[config.mk]
export PLATFORM = ihp-sg13g2
export DESIGN_NAME = reg_bank_flat
export DESIGN_NICKNAME = d
export VERILOG_FILES = /design/src/rtl/reg_bank_pkg.sv /design/src/rtl/reg_bank_if.sv /design/src/rtl/reg_cell.sv /design/src/rtl/reg_bank.sv /design/src/flat_wrapper.sv
export SDC_FILE = /design/constraint.sdc
export NUM_CORES = 1
export LEC_CHECK = 0
export ABC_CLOCK_PERIOD_IN_PS = 1600
export BUFFER_PORTS_ARGS = -buffer_cell sg13g2_buf_2
export CAP_MARGIN = 5
export CELL_PAD_IN_SITES_DETAIL_PLACEMENT = 1
export CELL_PAD_IN_SITES_GLOBAL_PLACEMENT = 2
export CORE_ASPECT_RATIO = 0.9
export CORE_MARGIN = 35
export CORE_UTILIZATION = 37
export DETAILED_ROUTE_END_ITERATION = 8
export MAX_ROUTING_LAYER = Metal4
export PLACE_DENSITY = 0.82
export RECOVER_POWER = 25
export SLEW_MARGIN = 20
export SYNTH_ARGS = -nofsm -noshare
export SYNTH_HDL_FRONTEND = slang
export SYNTH_SLANG_ARGS = --single-unit
export TNS_END_PERCENT = 10
[constraint.sdc]
create_clock -name clk -period 1.6 [get_ports clk]
set_clock_uncertainty 0.1 [all_clocks]
set_input_delay 0.08 -clock clk [delete_from_list [all_inputs] [get_ports clk]]
set_output_delay 0.08 -clock clk [all_outputs]
set_load 0.03 [all_outputs]
[src/rtl/reg_bank_pkg.sv]
// ---------------------------------------------------------------------------
// Module      : reg_bank_pkg
// Description : Shared constants and helper function for the register bank.
// Revision    : 1.0 - initial release
// ---------------------------------------------------------------------------
`default_nettype none

package reg_bank_pkg;

  localparam int DEF_DATA_W   = 8;
  localparam int DEF_NUM_REGS = 4;

  // Index width for n entries; never narrower than one bit.
  function automatic int addr_width(input int n);
    int w;
    w = $clog2(n);
    return (w < 1) ? 1 : w;
  endfunction

endpackage

`default_nettype wire

[src/rtl/reg_bank_if.sv]
// ---------------------------------------------------------------------------
// Module      : reg_bank_if
// Description : Write, read and output-channel signals of the register bank.
// Revision    : 1.0 - initial release
// ---------------------------------------------------------------------------
`default_nettype none

interface reg_bank_if #(
  parameter int DATA_W = 8,
  parameter int AW     = 2
);

  logic              wr_en;
  logic [AW-1:0]     wr_addr;
  logic [DATA_W-1:0] wr_data;
  logic              wr_stall;
  logic [AW-1:0]     rd_addr_a;
  logic [DATA_W-1:0] rd_data_a;
  logic [AW-1:0]     rd_addr_b;
  logic [DATA_W-1:0] rd_data_b;
  logic [DATA_W-1:0] out_data;
  logic              out_valid;
  logic              out_ready;

  // Producer / consumer side of the bank
  modport master (
    output wr_en, wr_addr, wr_data, rd_addr_a, rd_addr_b, out_ready,
    input  wr_stall, rd_data_a, rd_data_b, out_data, out_valid
  );

  // The bank itself
  modport slave (
    input  wr_en, wr_addr, wr_data, rd_addr_a, rd_addr_b, out_ready,
    output wr_stall, rd_data_a, rd_data_b, out_data, out_valid
  );

endinterface

`default_nettype wire

[src/rtl/reg_cell.sv]
// ---------------------------------------------------------------------------
// Module      : reg_cell
// Description : One storage word with write enable, reset and clear.
// Revision    : 1.0 - initial release
// ---------------------------------------------------------------------------
`default_nettype none

module reg_cell #(
  parameter int DATA_W = 8
) (
  input  wire logic              clk,
  input  wire logic              rstn,
  input  wire logic              clr,
  input  wire logic              i_we,
  input  wire logic [DATA_W-1:0] i_d,
  output      logic [DATA_W-1:0] o_q
);

  logic [DATA_W-1:0] r_q;

  // Storage word: reset beats clear beats write
  always_ff @(posedge clk) begin
    if (!rstn) begin
      r_q <= '0;
    end else if (clr) begin
      r_q <= '0;
    end else if (i_we) begin
      r_q <= i_d;
    end
  end

  assign o_q = r_q;

endmodule

`default_nettype wire

[src/rtl/reg_bank.sv]
// ---------------------------------------------------------------------------
// Module      : reg_bank
// Description : NUM_REGS x DATA_W register bank, one write port, two
//               combinational read ports with optional write-through bypass,
//               and a valid/ready output channel fed by register OUT_IDX.
// Revision    : 1.0 - initial release
// ---------------------------------------------------------------------------
`default_nettype none

module reg_bank
  import reg_bank_pkg::*;
#(
  parameter int DATA_W   = DEF_DATA_W,
  parameter int NUM_REGS = DEF_NUM_REGS,
  parameter int OUT_IDX  = NUM_REGS - 1,
  parameter int BYPASS   = 1
) (
  input  wire logic   clk,
  input  wire logic   rstn,
  input  wire logic   clr,
  reg_bank_if.slave   bus
);

  localparam int            AW         = addr_width(NUM_REGS);
  localparam logic [AW-1:0] c_OUT_IDX  = AW'(OUT_IDX);
  localparam logic [AW:0]   c_NUM_REGS = (AW+1)'(NUM_REGS);

  logic [DATA_W-1:0] w_q [NUM_REGS];
  logic [NUM_REGS-1:0] w_we;
  logic              w_addr_valid;
  logic              w_wr_out;
  logic              w_wr_stall;
  logic              w_wr_acc;
  logic [DATA_W-1:0] w_rd_a;
  logic [DATA_W-1:0] w_rd_b;
  logic              r_out_valid;

  // Non-power-of-two banks leave holes in the index space that must be ignored.
  assign w_addr_valid = ({1'b0, bus.wr_addr} < c_NUM_REGS);
  assign w_wr_out     = bus.wr_en && (bus.wr_addr == c_OUT_IDX);
  assign w_wr_stall   = w_wr_out && r_out_valid && !bus.out_ready;
  assign w_wr_acc     = bus.wr_en && w_addr_valid && !w_wr_stall && rstn && !clr;

  // One-hot write enable per storage word
  always_comb begin
    w_we = '0;
    for (int i = 0; i < NUM_REGS; i++) begin
      w_we[i] = w_wr_acc && (bus.wr_addr == AW'(i));
    end
  end

  generate
    for (genvar gi = 0; gi < NUM_REGS; gi++) begin : g_cells
      reg_cell #(
        .DATA_W (DATA_W)
      ) u_cell (
        .clk  (clk),
        .rstn (rstn),
        .clr  (clr),
        .i_we (w_we[gi]),
        .i_d  (bus.wr_data),
        .o_q  (w_q[gi])
      );
    end
  endgenerate

  // Read muxes; holes in the index space read as zero, bypass wins on a hit
  always_comb begin
    w_rd_a = '0;
    w_rd_b = '0;
    for (int i = 0; i < NUM_REGS; i++) begin
      if (bus.rd_addr_a == AW'(i)) w_rd_a = w_q[i];
      if (bus.rd_addr_b == AW'(i)) w_rd_b = w_q[i];
    end
    if ((BYPASS != 0) && w_wr_acc) begin
      if (bus.rd_addr_a == bus.wr_addr) w_rd_a = bus.wr_data;
      if (bus.rd_addr_b == bus.wr_addr) w_rd_b = bus.wr_data;
    end
  end

  // Output-channel valid: a new word outranks the consume, so a same-cycle
  // handshake plus write keeps valid high for full throughput
  always_ff @(posedge clk) begin
    if (!rstn) begin
      r_out_valid <= 1'b0;
    end else if (clr) begin
      r_out_valid <= 1'b0;
    end else if (w_wr_acc && (bus.wr_addr == c_OUT_IDX)) begin
      r_out_valid <= 1'b1;
    end else if (r_out_valid && bus.out_ready) begin
      r_out_valid <= 1'b0;
    end
  end

  assign bus.wr_stall  = w_wr_stall;
  assign bus.rd_data_a = w_rd_a;
  assign bus.rd_data_b = w_rd_b;
  assign bus.out_data  = w_q[OUT_IDX];
  assign bus.out_valid = r_out_valid;

endmodule

`default_nettype wire

[src/flat_wrapper.sv]
// flat-port wrapper written by rule: the top's interface ports become plain ports
module reg_bank_flat import reg_bank_pkg::*;
#(
  parameter int DATA_W   = DEF_DATA_W,
  parameter int NUM_REGS = DEF_NUM_REGS,
  parameter int OUT_IDX  = NUM_REGS - 1,
  parameter int BYPASS   = 1
)
  (clk, rstn, clr, bus_wr_en, bus_wr_addr, bus_wr_data, bus_rd_addr_a, bus_rd_addr_b, bus_out_ready, bus_wr_stall, bus_rd_data_a, bus_rd_data_b, bus_out_data, bus_out_valid);
  reg_bank_if #(.DATA_W(DATA_W), .AW(3)) bus_i ();
  input  wire logic clk;
  input  wire logic rstn;
  input  wire logic clr;
  input wire logic [$bits(bus_i.wr_en)-1:0] bus_wr_en;
  input wire logic [$bits(bus_i.wr_addr)-1:0] bus_wr_addr;
  input wire logic [$bits(bus_i.wr_data)-1:0] bus_wr_data;
  input wire logic [$bits(bus_i.rd_addr_a)-1:0] bus_rd_addr_a;
  input wire logic [$bits(bus_i.rd_addr_b)-1:0] bus_rd_addr_b;
  input wire logic [$bits(bus_i.out_ready)-1:0] bus_out_ready;
  output wire logic [$bits(bus_i.wr_stall)-1:0] bus_wr_stall;
  output wire logic [$bits(bus_i.rd_data_a)-1:0] bus_rd_data_a;
  output wire logic [$bits(bus_i.rd_data_b)-1:0] bus_rd_data_b;
  output wire logic [$bits(bus_i.out_data)-1:0] bus_out_data;
  output wire logic [$bits(bus_i.out_valid)-1:0] bus_out_valid;
  assign bus_i.wr_en = bus_wr_en;
  assign bus_i.wr_addr = bus_wr_addr;
  assign bus_i.wr_data = bus_wr_data;
  assign bus_i.rd_addr_a = bus_rd_addr_a;
  assign bus_i.rd_addr_b = bus_rd_addr_b;
  assign bus_i.out_ready = bus_out_ready;
  assign bus_wr_stall = bus_i.wr_stall;
  assign bus_rd_data_a = bus_i.rd_data_a;
  assign bus_rd_data_b = bus_i.rd_data_b;
  assign bus_out_data = bus_i.out_data;
  assign bus_out_valid = bus_i.out_valid;
  reg_bank #(.DATA_W(DATA_W), .NUM_REGS(NUM_REGS), .OUT_IDX(OUT_IDX), .BYPASS(BYPASS)) u_core (.clk(clk), .rstn(rstn), .clr(clr), .bus(bus_i));
endmodule
==> results of run 1 <==
## critical path, stage by stage
cell           delay (ns)
dlygate4sd3_1        0.35
buf_2                0.07
nand3b_1             0.06
or2_2                0.09
inv_4                0.05
nor4_2               0.19
buf_8                0.14
mux2_1               0.18
buf_2                0.13
## area by class of cell
class	instances	area share, %
tie cells	33	4.75
clock buffers	9	2.59
inverters	16	1.83
flip-flops and latches	33	32.0
clock inverters	7	0.755
multi-input cells	180	42.8
repair buffers	82	15.2
## cell families (layout without fill, tap and decap cells)
family                    after synthesis  count (layout)  synth area share [%]
muxes                                  37              37                  20.4
AOI/OAI and AO/OA                      52              52                  11.8
and+or+nand+nor                        85              85                  19.0
DFF                                    33              33                  39.7
other                                   1              33                 0.178
buffers and inverters                  34             114                  6.73
xor gates and xnor gates                6               6                  2.14
## through the flow
step / instance area, µm² / hold slack [ns] / utilization (%) / instances / setup slack, ns
after detailed placement: 4740 / 0.195 / 45.4 / 335 / 0.245
after CTS: 5060 / 0.0425 / 48.5 / 360 / 0.0169
after global placement: 4740 / 0.189 / 45.4 / 335 / 0.225
after global routing: 5050 / 0.0510 / 48.4 / 360 / 0.00498
after floorplan: 4300 / 0.0858 / - / 280 / 0.170
final: 5050 / 0.0500 / 48.4 / 360 / 0.0772
## cell usage in the layout (no fill, tap or decap)
| cell type | count |
|---|---|
| nand2b_1 | 4 |
| dfrbpq_1 | 33 |
| inv_4 | 1 |
| a22oi_1 | 5 |
| or2_2 | 1 |
| inv_1 | 22 |
| buf_8 | 1 |
| a21oi_1 | 28 |
| nand3b_1 | 3 |
| nand4_1 | 3 |
| o21ai_1 | 19 |
| buf_2 | 37 |
| xnor2_1 | 6 |
| nor4_2 | 3 |
| nand2_1 | 35 |
| nand3_1 | 18 |
| mux2_1 | 29 |
| nor3_1 | 1 |
| mux4_1 | 8 |
| nor4_1 | 1 |
| buf_1 | 34 |
| nor2_1 | 2 |
| nor2b_1 | 14 |
| tiehi | 33 |
| buf_4 | 10 |
| dlygate4sd3_1 | 9 |
## power groups by stage
stage                     Sequential, mW  Clock (mW)  Combinational [mW]
after floorplan                     1.13           0              0.0910
after global placement              1.13           0               0.146
after detailed placement            1.13           0               0.147
after CTS                           1.12       0.457               0.161
after global routing                1.12       0.494               0.176
final                               1.12       0.446               0.163
## layer usage
layer	share of wire (%)	routed length, µm
Metal5	0	0
Metal4	0.44	51
Metal3	45	5200
Metal2	55	6420
## worst min-delay path by stage
stage / endpoint / slack (ns) / startpoint
floorplan: u_core.g_cells[0].u_cell.o_q[0] / 0.09 / bus_wr_data[0]
global placement: u_core.g_cells[2].u_cell.o_q[2] / 0.19 / u_core.g_cells[2].u_cell.o_q[2]
detailed placement: u_core.bus.out_valid / 0.20 / bus_out_ready
CTS: u_core.g_cells[3].u_cell.o_q[5] / 0.04 / rstn
global route: u_core.g_cells[3].u_cell.o_q[5] / 0.05 / rstn
finish: u_core.g_cells[3].u_cell.o_q[5] / 0.05 / rstn
## cell usage after synthesis, drive strengths merged
master,count
xnor2,6
nor4,4
nand2b,4
inv,16
nor3,1
nand3b,3
nor2,2
a22oi,5
mux2,29
buf,18
nand3,18
nand2,35
nand4,3
dfrbpq,33
mux4,8
nor2b,14
o21ai,19
a21oi,28
tiehi,1
or2,1
## flip-flops by register name (all words and copies together), names as in the netlist
register and flops:
u_core.bus.out_valid 1, u_core.g_cells.u_cell.o_q 32
## what timing repair did
action | 4_1_cts | 5_1_grt
setup endpoints to repair | 0 | 16
hold buffers | 9 | 0
gates resized for setup | 0 | 3
endpoints found under the hold margin | 32 | 0
==> out/results.ini, run 1 <==
[timing]
fanout_violations = 0
slew_headroom_pct = 87.1
drv_slew = 0
final.setup.tns_ns = 0
fin_crit_ns = 1.52
finalCritPeriodShare_pct = 95.2
tightest_slew_ns = 0.322
max_freq_mhz = 657
finalSetupViolCount = 0
hold_viol = 0
grt_setup_unrepaired = false

[grt]
metal2_usage_pct = 12.5
grtUsagemetal3_pct = 8.58
grt_pass1_wl_mm = 17.2
grt-ovfl-total = 0
grt_pass1_vias = 2280
use_metal4_pct = 0
antenna_found_initial = 0
grt_usage_pct = 7.15
grt_max_degree = 9
grt_busiest_layer = Metal2

[routing]
via_count = 2058
routed_wl_mm = 11.7
routedWlPerCell_um = 32.4
drt_pre_antenna_iters = 4
first_iter_violations = 98
via_per_inst = 5.72
ant_nets = 0
drcViolationCount = 0

[critical_path]
endpoint = bus_rd_data_a[5]
critical_path.max_fanout = 8
endpoint_kind = output port
reg2reg_to = u_core.g_cells[3].u_cell.o_q[3]
r2r_start = u_core.bus.out_valid
worstPathArrival_ns = 1.34
criticalPathCategory = in -> out
rrSetupSlack_ns = 0.51
rr_worst_depth = 6
critPathLaunchType = input port
critPathLaunch = bus_out_ready
cp.required_ns = 1.42

[clock_tree]
cts_made_buffers = 9
cts_tree = done
clockRootBuffer = buf_4
htreeDepth = 3
cts_max_path_buffers = 2
clk_pin_slew_ns = 0.04
clock_sinks = 33
cts_setup_buffers = 0
clock_latency_ns = 0.23

[floorplanning]
rows = 25
die_width_um = 181
core_mm2 = 0.0104
nWellTaps = 0
pin_count = 48
initial_utilization_pct = 39.0
die_height_um = 169
dieArea_mm2 = 0.0306

[run_status]
status = finished clean

[synthesis]
yosysSeqAreaShare_pct = 39.7
synth.avg_cell_area_um2 = 16.4
synthCells = 248
synth.area.top_cells = dfrbpq_1 40%, mux2_1 13%, mux4_1 7.5%
synthesis.area_mm2 = 0.00407
synth_top_cell_area_share_pct = 39.7
synth_cell_types = 23
yosysTopAreaCell = dfrbpq_1
synth_seq_cells = 33
yosysWarnings = 1

[pwr]
p_switching_uw = 316
leakage_nw = 324
vdd_drop_max_v = 0.00429
combPwrFrac_pct = 9.4
total_power_mw = 1.73
clockPowerShare_pct = 25.8
p_per_area_mw_per_mm2 = 342
p_int_mw = 1.41
p_seq_share_pct = 64.8
p_sw_share_pct = 18.3

[placed_design]
portBuffers = 47
place_hpwl_mm = 9.11
gp_congestion = 0.622

[final_layout]
finalNetCount = 377
diodes = 0
multi_input_area_mm2 = 0.00216
layout-drive-gt1-share_pct = 14.7
fill_cells = 745
area_growth_pct = 24.0
seq_area_mm2 = 0.00162

[flow_run]
cap_viol_max_count = 0

[worst_hold_path]
hp-class = in -> reg
hold_depth = 3

(Power assumes the default switching activity.)
==> run 2, diff against run 1 <==
==> constraint.sdc (replaced) <==
create_clock -name clk -period 1.6 [get_ports clk]
set_clock_uncertainty 0.1 [all_clocks]
set_input_delay 0.08 -clock clk [delete_from_list [all_inputs] [get_ports clk]]
set_output_delay 0.08 -clock clk [all_outputs]
set_load 0.01 [all_outputs]
==> out/results.ini, run 2 (synthesis results as in run 1) <==
[final_layout]
final_common_cell = buf_2  ; unchanged
largest_reg_flops = 32  ; unchanged
multi_input_area_mm2 = 0.00217  ; was 0.00216 mm²
diodes = 0  ; unchanged
fill_cells = 733  ; was 745
seq_area_mm2 = 0.00162  ; unchanged
layout-drive-gt1-share_pct = 15.0  ; was 14.7%
finalNetCount = 376  ; was 377
area_growth_pct = 23.9  ; was 24.0%
layout_common_cells = 37 x buf_2, 35 x nand2_1, 33 x buf_1, 33 x dfrbpq_1, 33 x tiehi  ; was 37 x buf_2, 35 x nand2_1, 34 x buf_1, 33 x dfrbpq_1, 33 x tiehi

[timing]
whs_ns = 0.0800  ; was 0.0500 ns
final.setup.tns_ns = 0  ; unchanged
finalCritPeriodShare_pct = 94.9  ; was 95.2%
finalSetupViolCount = 0  ; unchanged
drv_slew = 0  ; unchanged
hold_viol = 0  ; unchanged
tightest_slew_ns = 0.299  ; was 0.322 ns
grt_setup_unrepaired = false  ; unchanged
max_freq_mhz = 659  ; was 657 MHz
slew_headroom_pct = 88.1  ; was 87.1%
fin_crit_ns = 1.52  ; about the same
fanout_violations = 0  ; unchanged

[floorplanning]
rows = 25  ; unchanged
die_height_um = 169  ; unchanged
die_width_um = 181  ; unchanged
nWellTaps = 0  ; unchanged
dieArea_mm2 = 0.0306  ; unchanged
pin_count = 48  ; unchanged
initial_utilization_pct = 39.0  ; unchanged
core_mm2 = 0.0104  ; unchanged

[critical_path]
reg2reg_to = u_core.g_cells[3].u_cell.o_q[3]  ; unchanged
criticalPathCategory = in -> out  ; unchanged
max_stage_delay_ns = 0.35  ; about the same
endpoint = bus_rd_data_b[7]  ; was bus_rd_data_a[5]
critical_path.max_fanout = 8  ; unchanged
critPathLaunchType = input port  ; unchanged
rrSetupSlack_ns = 0.50  ; was 0.51 ns
critPathLaunch = bus_out_ready  ; unchanged
endpoint_kind = output port  ; unchanged
r2r_start = u_core.bus.out_valid  ; unchanged
rr_worst_depth = 6  ; unchanged
critical-path-slowest-cell = dlygate4sd3_1  ; unchanged
cpMostUsedCell = buf_2  ; unchanged
crit_chain = dlygate4sd3_1, buf_2, nand3b_1, or2_2, inv_4, nor4_2, buf_4, mux2_1, buf_2  ; was dlygate4sd3_1, buf_2, nand3b_1, or2_2, inv_4, nor4_2, buf_8, mux2_1, buf_2
cp.required_ns = 1.42  ; about the same
worstPathArrival_ns = 1.34  ; about the same

[grt]
antenna_found_initial = 0  ; unchanged
grt_pass1_wl_mm = 16.9  ; was 17.2 mm
grt_max_degree = 9  ; unchanged
grt_pass1_vias = 2292  ; was 2280
grt_usage_pct = 6.93  ; was 7.15%
grt-ovfl-total = 0  ; unchanged

[run_status]
status = finished clean  ; unchanged

[clock_tree]
clock_latency_ns = 0.23  ; about the same
cts_max_path_buffers = 2  ; unchanged
cts_tree = done  ; unchanged
cts_made_buffers = 9  ; unchanged
cts_setup_buffers = 0  ; unchanged
clock_sinks = 33  ; unchanged
htreeDepth = 3  ; unchanged
clk_pin_slew_ns = 0.04  ; about the same
clockRootBuffer = buf_4  ; unchanged

[worst_hold_path]
hp-class = in -> reg  ; unchanged

[pwr]
p_per_area_mw_per_mm2 = 340  ; was 342 mW/mm²
vdd_drop_max_v = 0.00736  ; was 0.00429 V
leakage_nw = 325  ; was 324 nW

[placed_design]
gp_congestion = 0.622  ; about the same
portBuffers = 47  ; unchanged
place_hpwl_mm = 8.85  ; was 9.11 mm

[routing]
routedWlPerCell_um = 31.5  ; was 32.4 µm
first_iter_violations = 92  ; was 98
drcViolationCount = 0  ; unchanged
ant_nets = 0  ; unchanged
via_count = 2075  ; was 2058
via_per_inst = 5.78  ; was 5.72
drt_pre_antenna_iters = 4  ; unchanged
routed_wl_mm = 11.3  ; was 11.7 mm

[flow_run]
cap_viol_max_count = 0  ; unchanged

-- run 2: cell count changes in the layout (fill, tap and decap cells not counted) --
cell | previous run | this run
buf_8 | 1 | 0
buf_1 | 34 | 33
nor4_1 | 1 | 0
nor4_2 | 3 | 4
buf_4 | 10 | 11
-- run 2: per-layer routing --
layer / up-vias / routed length, µm / GRT usage (%)
Metal4: 0 / 131 / 0.0861
Metal2: 967 / 6090 / 12.2
Metal3: 21 / 5070 / 8.13
Metal5: - / 0 / -
Metal1: 1087 / - / -
-- run 2: layout make-up --
class | count | share of cell area, %
clock inverter | 7 | 0.756
tie | 33 | 4.75
sequential | 33 | 32.1
clock buffer | 9 | 2.59
multi-input combinational | 180 | 43.1
timing repair buffer | 81 | 14.9
inverter | 16 | 1.84
-- run 2: timing repair --
item / in CTS / in global routing
hold buffers: 9 / 0
hold endpoints to repair: 33 / 0
setup endpoints to repair: 0 / 13
resized for setup: 0 / 2
-- run 2: power by group --
group	internal (mW)	total, mW	switching (mW)
combinational	0.0735	0.158	0.0844
clock	0.219	0.436	0.217
sequential	1.12	1.12	0.00150
-- run 2: how the worst min path moves through the flow --
stage | from | to | slack (ns) | depth (start not counted)
3_3_place_gp | u_core.g_cells[2].u_cell.o_q[2] | u_core.g_cells[2].u_cell.o_q[2] | 0.19 | 2
4_1_cts | rstn | u_core.g_cells[3].u_cell.o_q[5] | 0.06 | 3
6_report | rstn | u_core.bus.out_valid | 0.08 | 3
3_5_place_dp | u_core.g_cells[2].u_cell.o_q[2] | u_core.g_cells[2].u_cell.o_q[2] | 0.20 | 2
2_1_floorplan | bus_wr_data[0] | u_core.g_cells[0].u_cell.o_q[0] | 0.09 | 2
5_1_grt | rstn | u_core.g_cells[3].u_cell.o_q[5] | 0.08 | 3
-- run 2: metrics by stage --
step / setup WS (ns) / area, µm² / util [%] / cells / total power, mW
after CTS: 0.0385 / 5050 / 48.4 / 359 / 1.73
after detailed placement: 0.281 / 4730 / 45.4 / 334 / 1.28
final: 0.0821 / 5040 / 48.3 / 359 / 1.71
after floorplan: 0.307 / 4300 / - / 280 / 1.22
after global routing: 0.00431 / 5040 / 48.3 / 359 / 1.78
after global placement: 0.317 / 4730 / 45.4 / 334 / 1.27
-- run 2: worst max-delay path: cells and delay by family --
kind / cells / cell delay (ns)
and+or+nand+nor: 3 / 0.31
buffers and inverters: 5 / 0.75
muxes: 1 / 0.18
==> run 3, diff against run 2 <==
CELL_PAD_IN_SITES_DETAIL_PLACEMENT = default   (was 1)
CELL_PAD_IN_SITES_GLOBAL_PLACEMENT = default   (was 2)
CORE_ASPECT_RATIO = 0.7   (was 0.9)
CORE_UTILIZATION = 42   (was 37)
PLACE_DENSITY = 0.63   (was 0.82)
==> out/results.ini, run 3 (synthesis results as in run 1) <==
[grt]
antenna_found_initial = 0  ; unchanged
grt_pass1_wl_mm = 15.5  ; was 16.9 mm
grt_pass1_vias = 2165  ; was 2292
grt_usage_pct = 6.74  ; was 6.93%
grt_max_degree = 9  ; unchanged
grt-ovfl-total = 0  ; unchanged

[final_layout]
finalNonFillerCells = 360  ; was 359
layout-drive-gt1-share_pct = 14.2  ; was 15.0%
finish.instance_area_mm2 = 0.00503  ; was 0.00504 mm²
area_growth_pct = 23.5  ; was 23.9%
final_common_cell = buf_2  ; unchanged
largest_reg_flops = 32  ; unchanged
layout_common_cells = 37 x buf_2, 35 x nand2_1, 35 x buf_1, 33 x dfrbpq_1, 33 x tiehi  ; was 37 x buf_2, 35 x nand2_1, 33 x buf_1, 33 x dfrbpq_1, 33 x tiehi
finalNetCount = 377  ; was 376
diodes = 0  ; unchanged

[critical_path]
criticalPathCategory = in -> out  ; unchanged
crit_family = buffers and inverters  ; unchanged
max_stage_delay_ns = 0.34  ; was 0.35 ns
cpMostUsedCell = buf_2  ; unchanged
crit_chain = dlygate4sd3_1, buf_2, nand3b_1, or2_2, inv_4, nor4_2, buf_2, mux2_1, buf_2  ; was dlygate4sd3_1, buf_2, nand3b_1, or2_2, inv_4, nor4_2, buf_4, mux2_1, buf_2
worstPathArrival_ns = 1.35  ; was 1.34 ns
critical-path-slowest-cell = dlygate4sd3_1  ; unchanged
critical_path_buf_inv_count = 5  ; unchanged
critical_path.max_fanout = 8  ; unchanged
critPathLaunchType = input port  ; unchanged
endpoint_kind = output port  ; unchanged
cp.required_ns = 1.42  ; about the same

[placed_design]
portBuffers = 47  ; unchanged
place_hpwl_mm = 8.13  ; was 8.85 mm
placed_area_mm2 = 0.00474  ; was 0.00473 mm²
place_inst = 335  ; was 334
gp_congestion = 0.626  ; was 0.622

[timing]
final.setup.tns_ns = 0  ; unchanged
tightest_slew_ns = 0.328  ; was 0.299 ns
fanout_violations = 0  ; unchanged
slew_headroom_pct = 86.9  ; was 88.1%
max_freq_mhz = 654  ; was 659 MHz
hold_viol = 0  ; unchanged
finalCritPeriodShare_pct = 95.5  ; was 94.9%
fin_crit_ns = 1.53  ; was 1.52 ns
finalSetupViolCount = 0  ; unchanged
grt_setup_unrepaired = false  ; unchanged
drv_slew = 0  ; unchanged

[clock_tree]
clock_latency_ns = 0.23  ; about the same
clk_pin_slew_ns = 0.04  ; about the same
cts_setup_buffers = 0  ; unchanged
clock_sinks = 33  ; unchanged
cts_max_path_buffers = 2  ; unchanged
htreeDepth = 3  ; unchanged
clockRootBuffer = buf_4  ; unchanged
cts_made_buffers = 9  ; unchanged
cts_tree = done  ; unchanged

[pwr]
total_power_mw = 1.72  ; was 1.71 mW
vdd_drop_max_v = 0.00629  ; was 0.00736 V
p_per_area_mw_per_mm2 = 342  ; was 340 mW/mm²
leakage_nw = 287  ; was 325 nW

[floorplanning]
die_height_um = 152  ; was 169 µm
initial_utilization_pct = 43.6  ; was 39.0%
die_width_um = 188  ; was 181 µm
nWellTaps = 0  ; unchanged
rows = 21  ; was 25
pin_count = 48  ; unchanged
dieArea_mm2 = 0.0286  ; was 0.0306 mm²
core_mm2 = 0.00934  ; was 0.0104 mm²

[routing]
via_count = 2056  ; was 2075
drcViolationCount = 0  ; unchanged
via_per_inst = 5.71  ; was 5.78
drt_pre_antenna_iters = 4  ; unchanged
first_iter_violations = 124  ; was 92
routedWlPerCell_um = 29.1  ; was 31.5 µm
routed_wl_mm = 10.5  ; was 11.3 mm
ant_nets = 0  ; unchanged

[run_status]
status = finished clean  ; unchanged

[flow_run]
cap_viol_max_count = 0  ; unchanged

[worst_hold_path]
hp-class = in -> reg  ; unchanged

[run 3: worst paths after layout]
check / slack, ns / to / cells past startpoint / from
setup / recovery: 0.07 / bus_rd_data_b[5] / 9 / bus_out_ready
hold / removal: 0.07 / u_core.g_cells[2].u_cell.o_q[4] / 4 / clr
setup reg to reg: 0.46 / u_core.g_cells[3].u_cell.o_q[3] / 6 / u_core.bus.out_valid
hold reg to reg: 0.21 / u_core.g_cells[2].u_cell.o_q[3] / 2 / u_core.g_cells[2].u_cell.o_q[3]
[run 3: report_power, final]
part           switching, mW  internal, mW
registers            0.00152          1.12
logic                 0.0796        0.0739
clock network          0.226         0.219
total                  0.307          1.41
[run 3: layer usage]
layer | up-vias | GRT usage (%) | routed length (µm)
Metal1 | 1088 | - | -
Metal2 | 945 | 11.2 | 5470
Metal3 | 23 | 8.53 | 4910
Metal4 | 0 | 0 | 85
Metal5 | - | - | 0
[run 3: worst min-delay path, cell delays in order]
cell and delay, ns:
buf_1 0.06, nor2b_1 0.11, nand3_1 0.07, o21ai_1 0.04
[run 3: stage by stage]
step	setup slack (ns)	utilization (%)	hold slack, ns
global route	0.00566	53.9	0.0871
finish	0.0714	53.9	0.0728
CTS	0.0436	54.1	0.0480
detailed placement	0.291	50.8	0.200
global placement	0.290	50.8	0.190
floorplan	0.307	-	0.0858
[run 3: area by class of cell]
cell class / instances / area [µm²]
Timing Repair Buffer: 82 / 760
Tie cell: 33 / 240
Sequential cell: 33 / 1620
Clock inverter: 7 / 38.1
Inverter: 16 / 92.5
Fill cell: 553 / 4310
Multi-Input combinational cell: 180 / 2150
Clock buffer: 9 / 131
[run 3: repair_timing]
item / CTS / global route
hold buffers: 9 / 0
gates resized for setup: 0 / 2
endpoints found under the hold margin: 33 / 0
setup endpoints to repair: 0 / 7
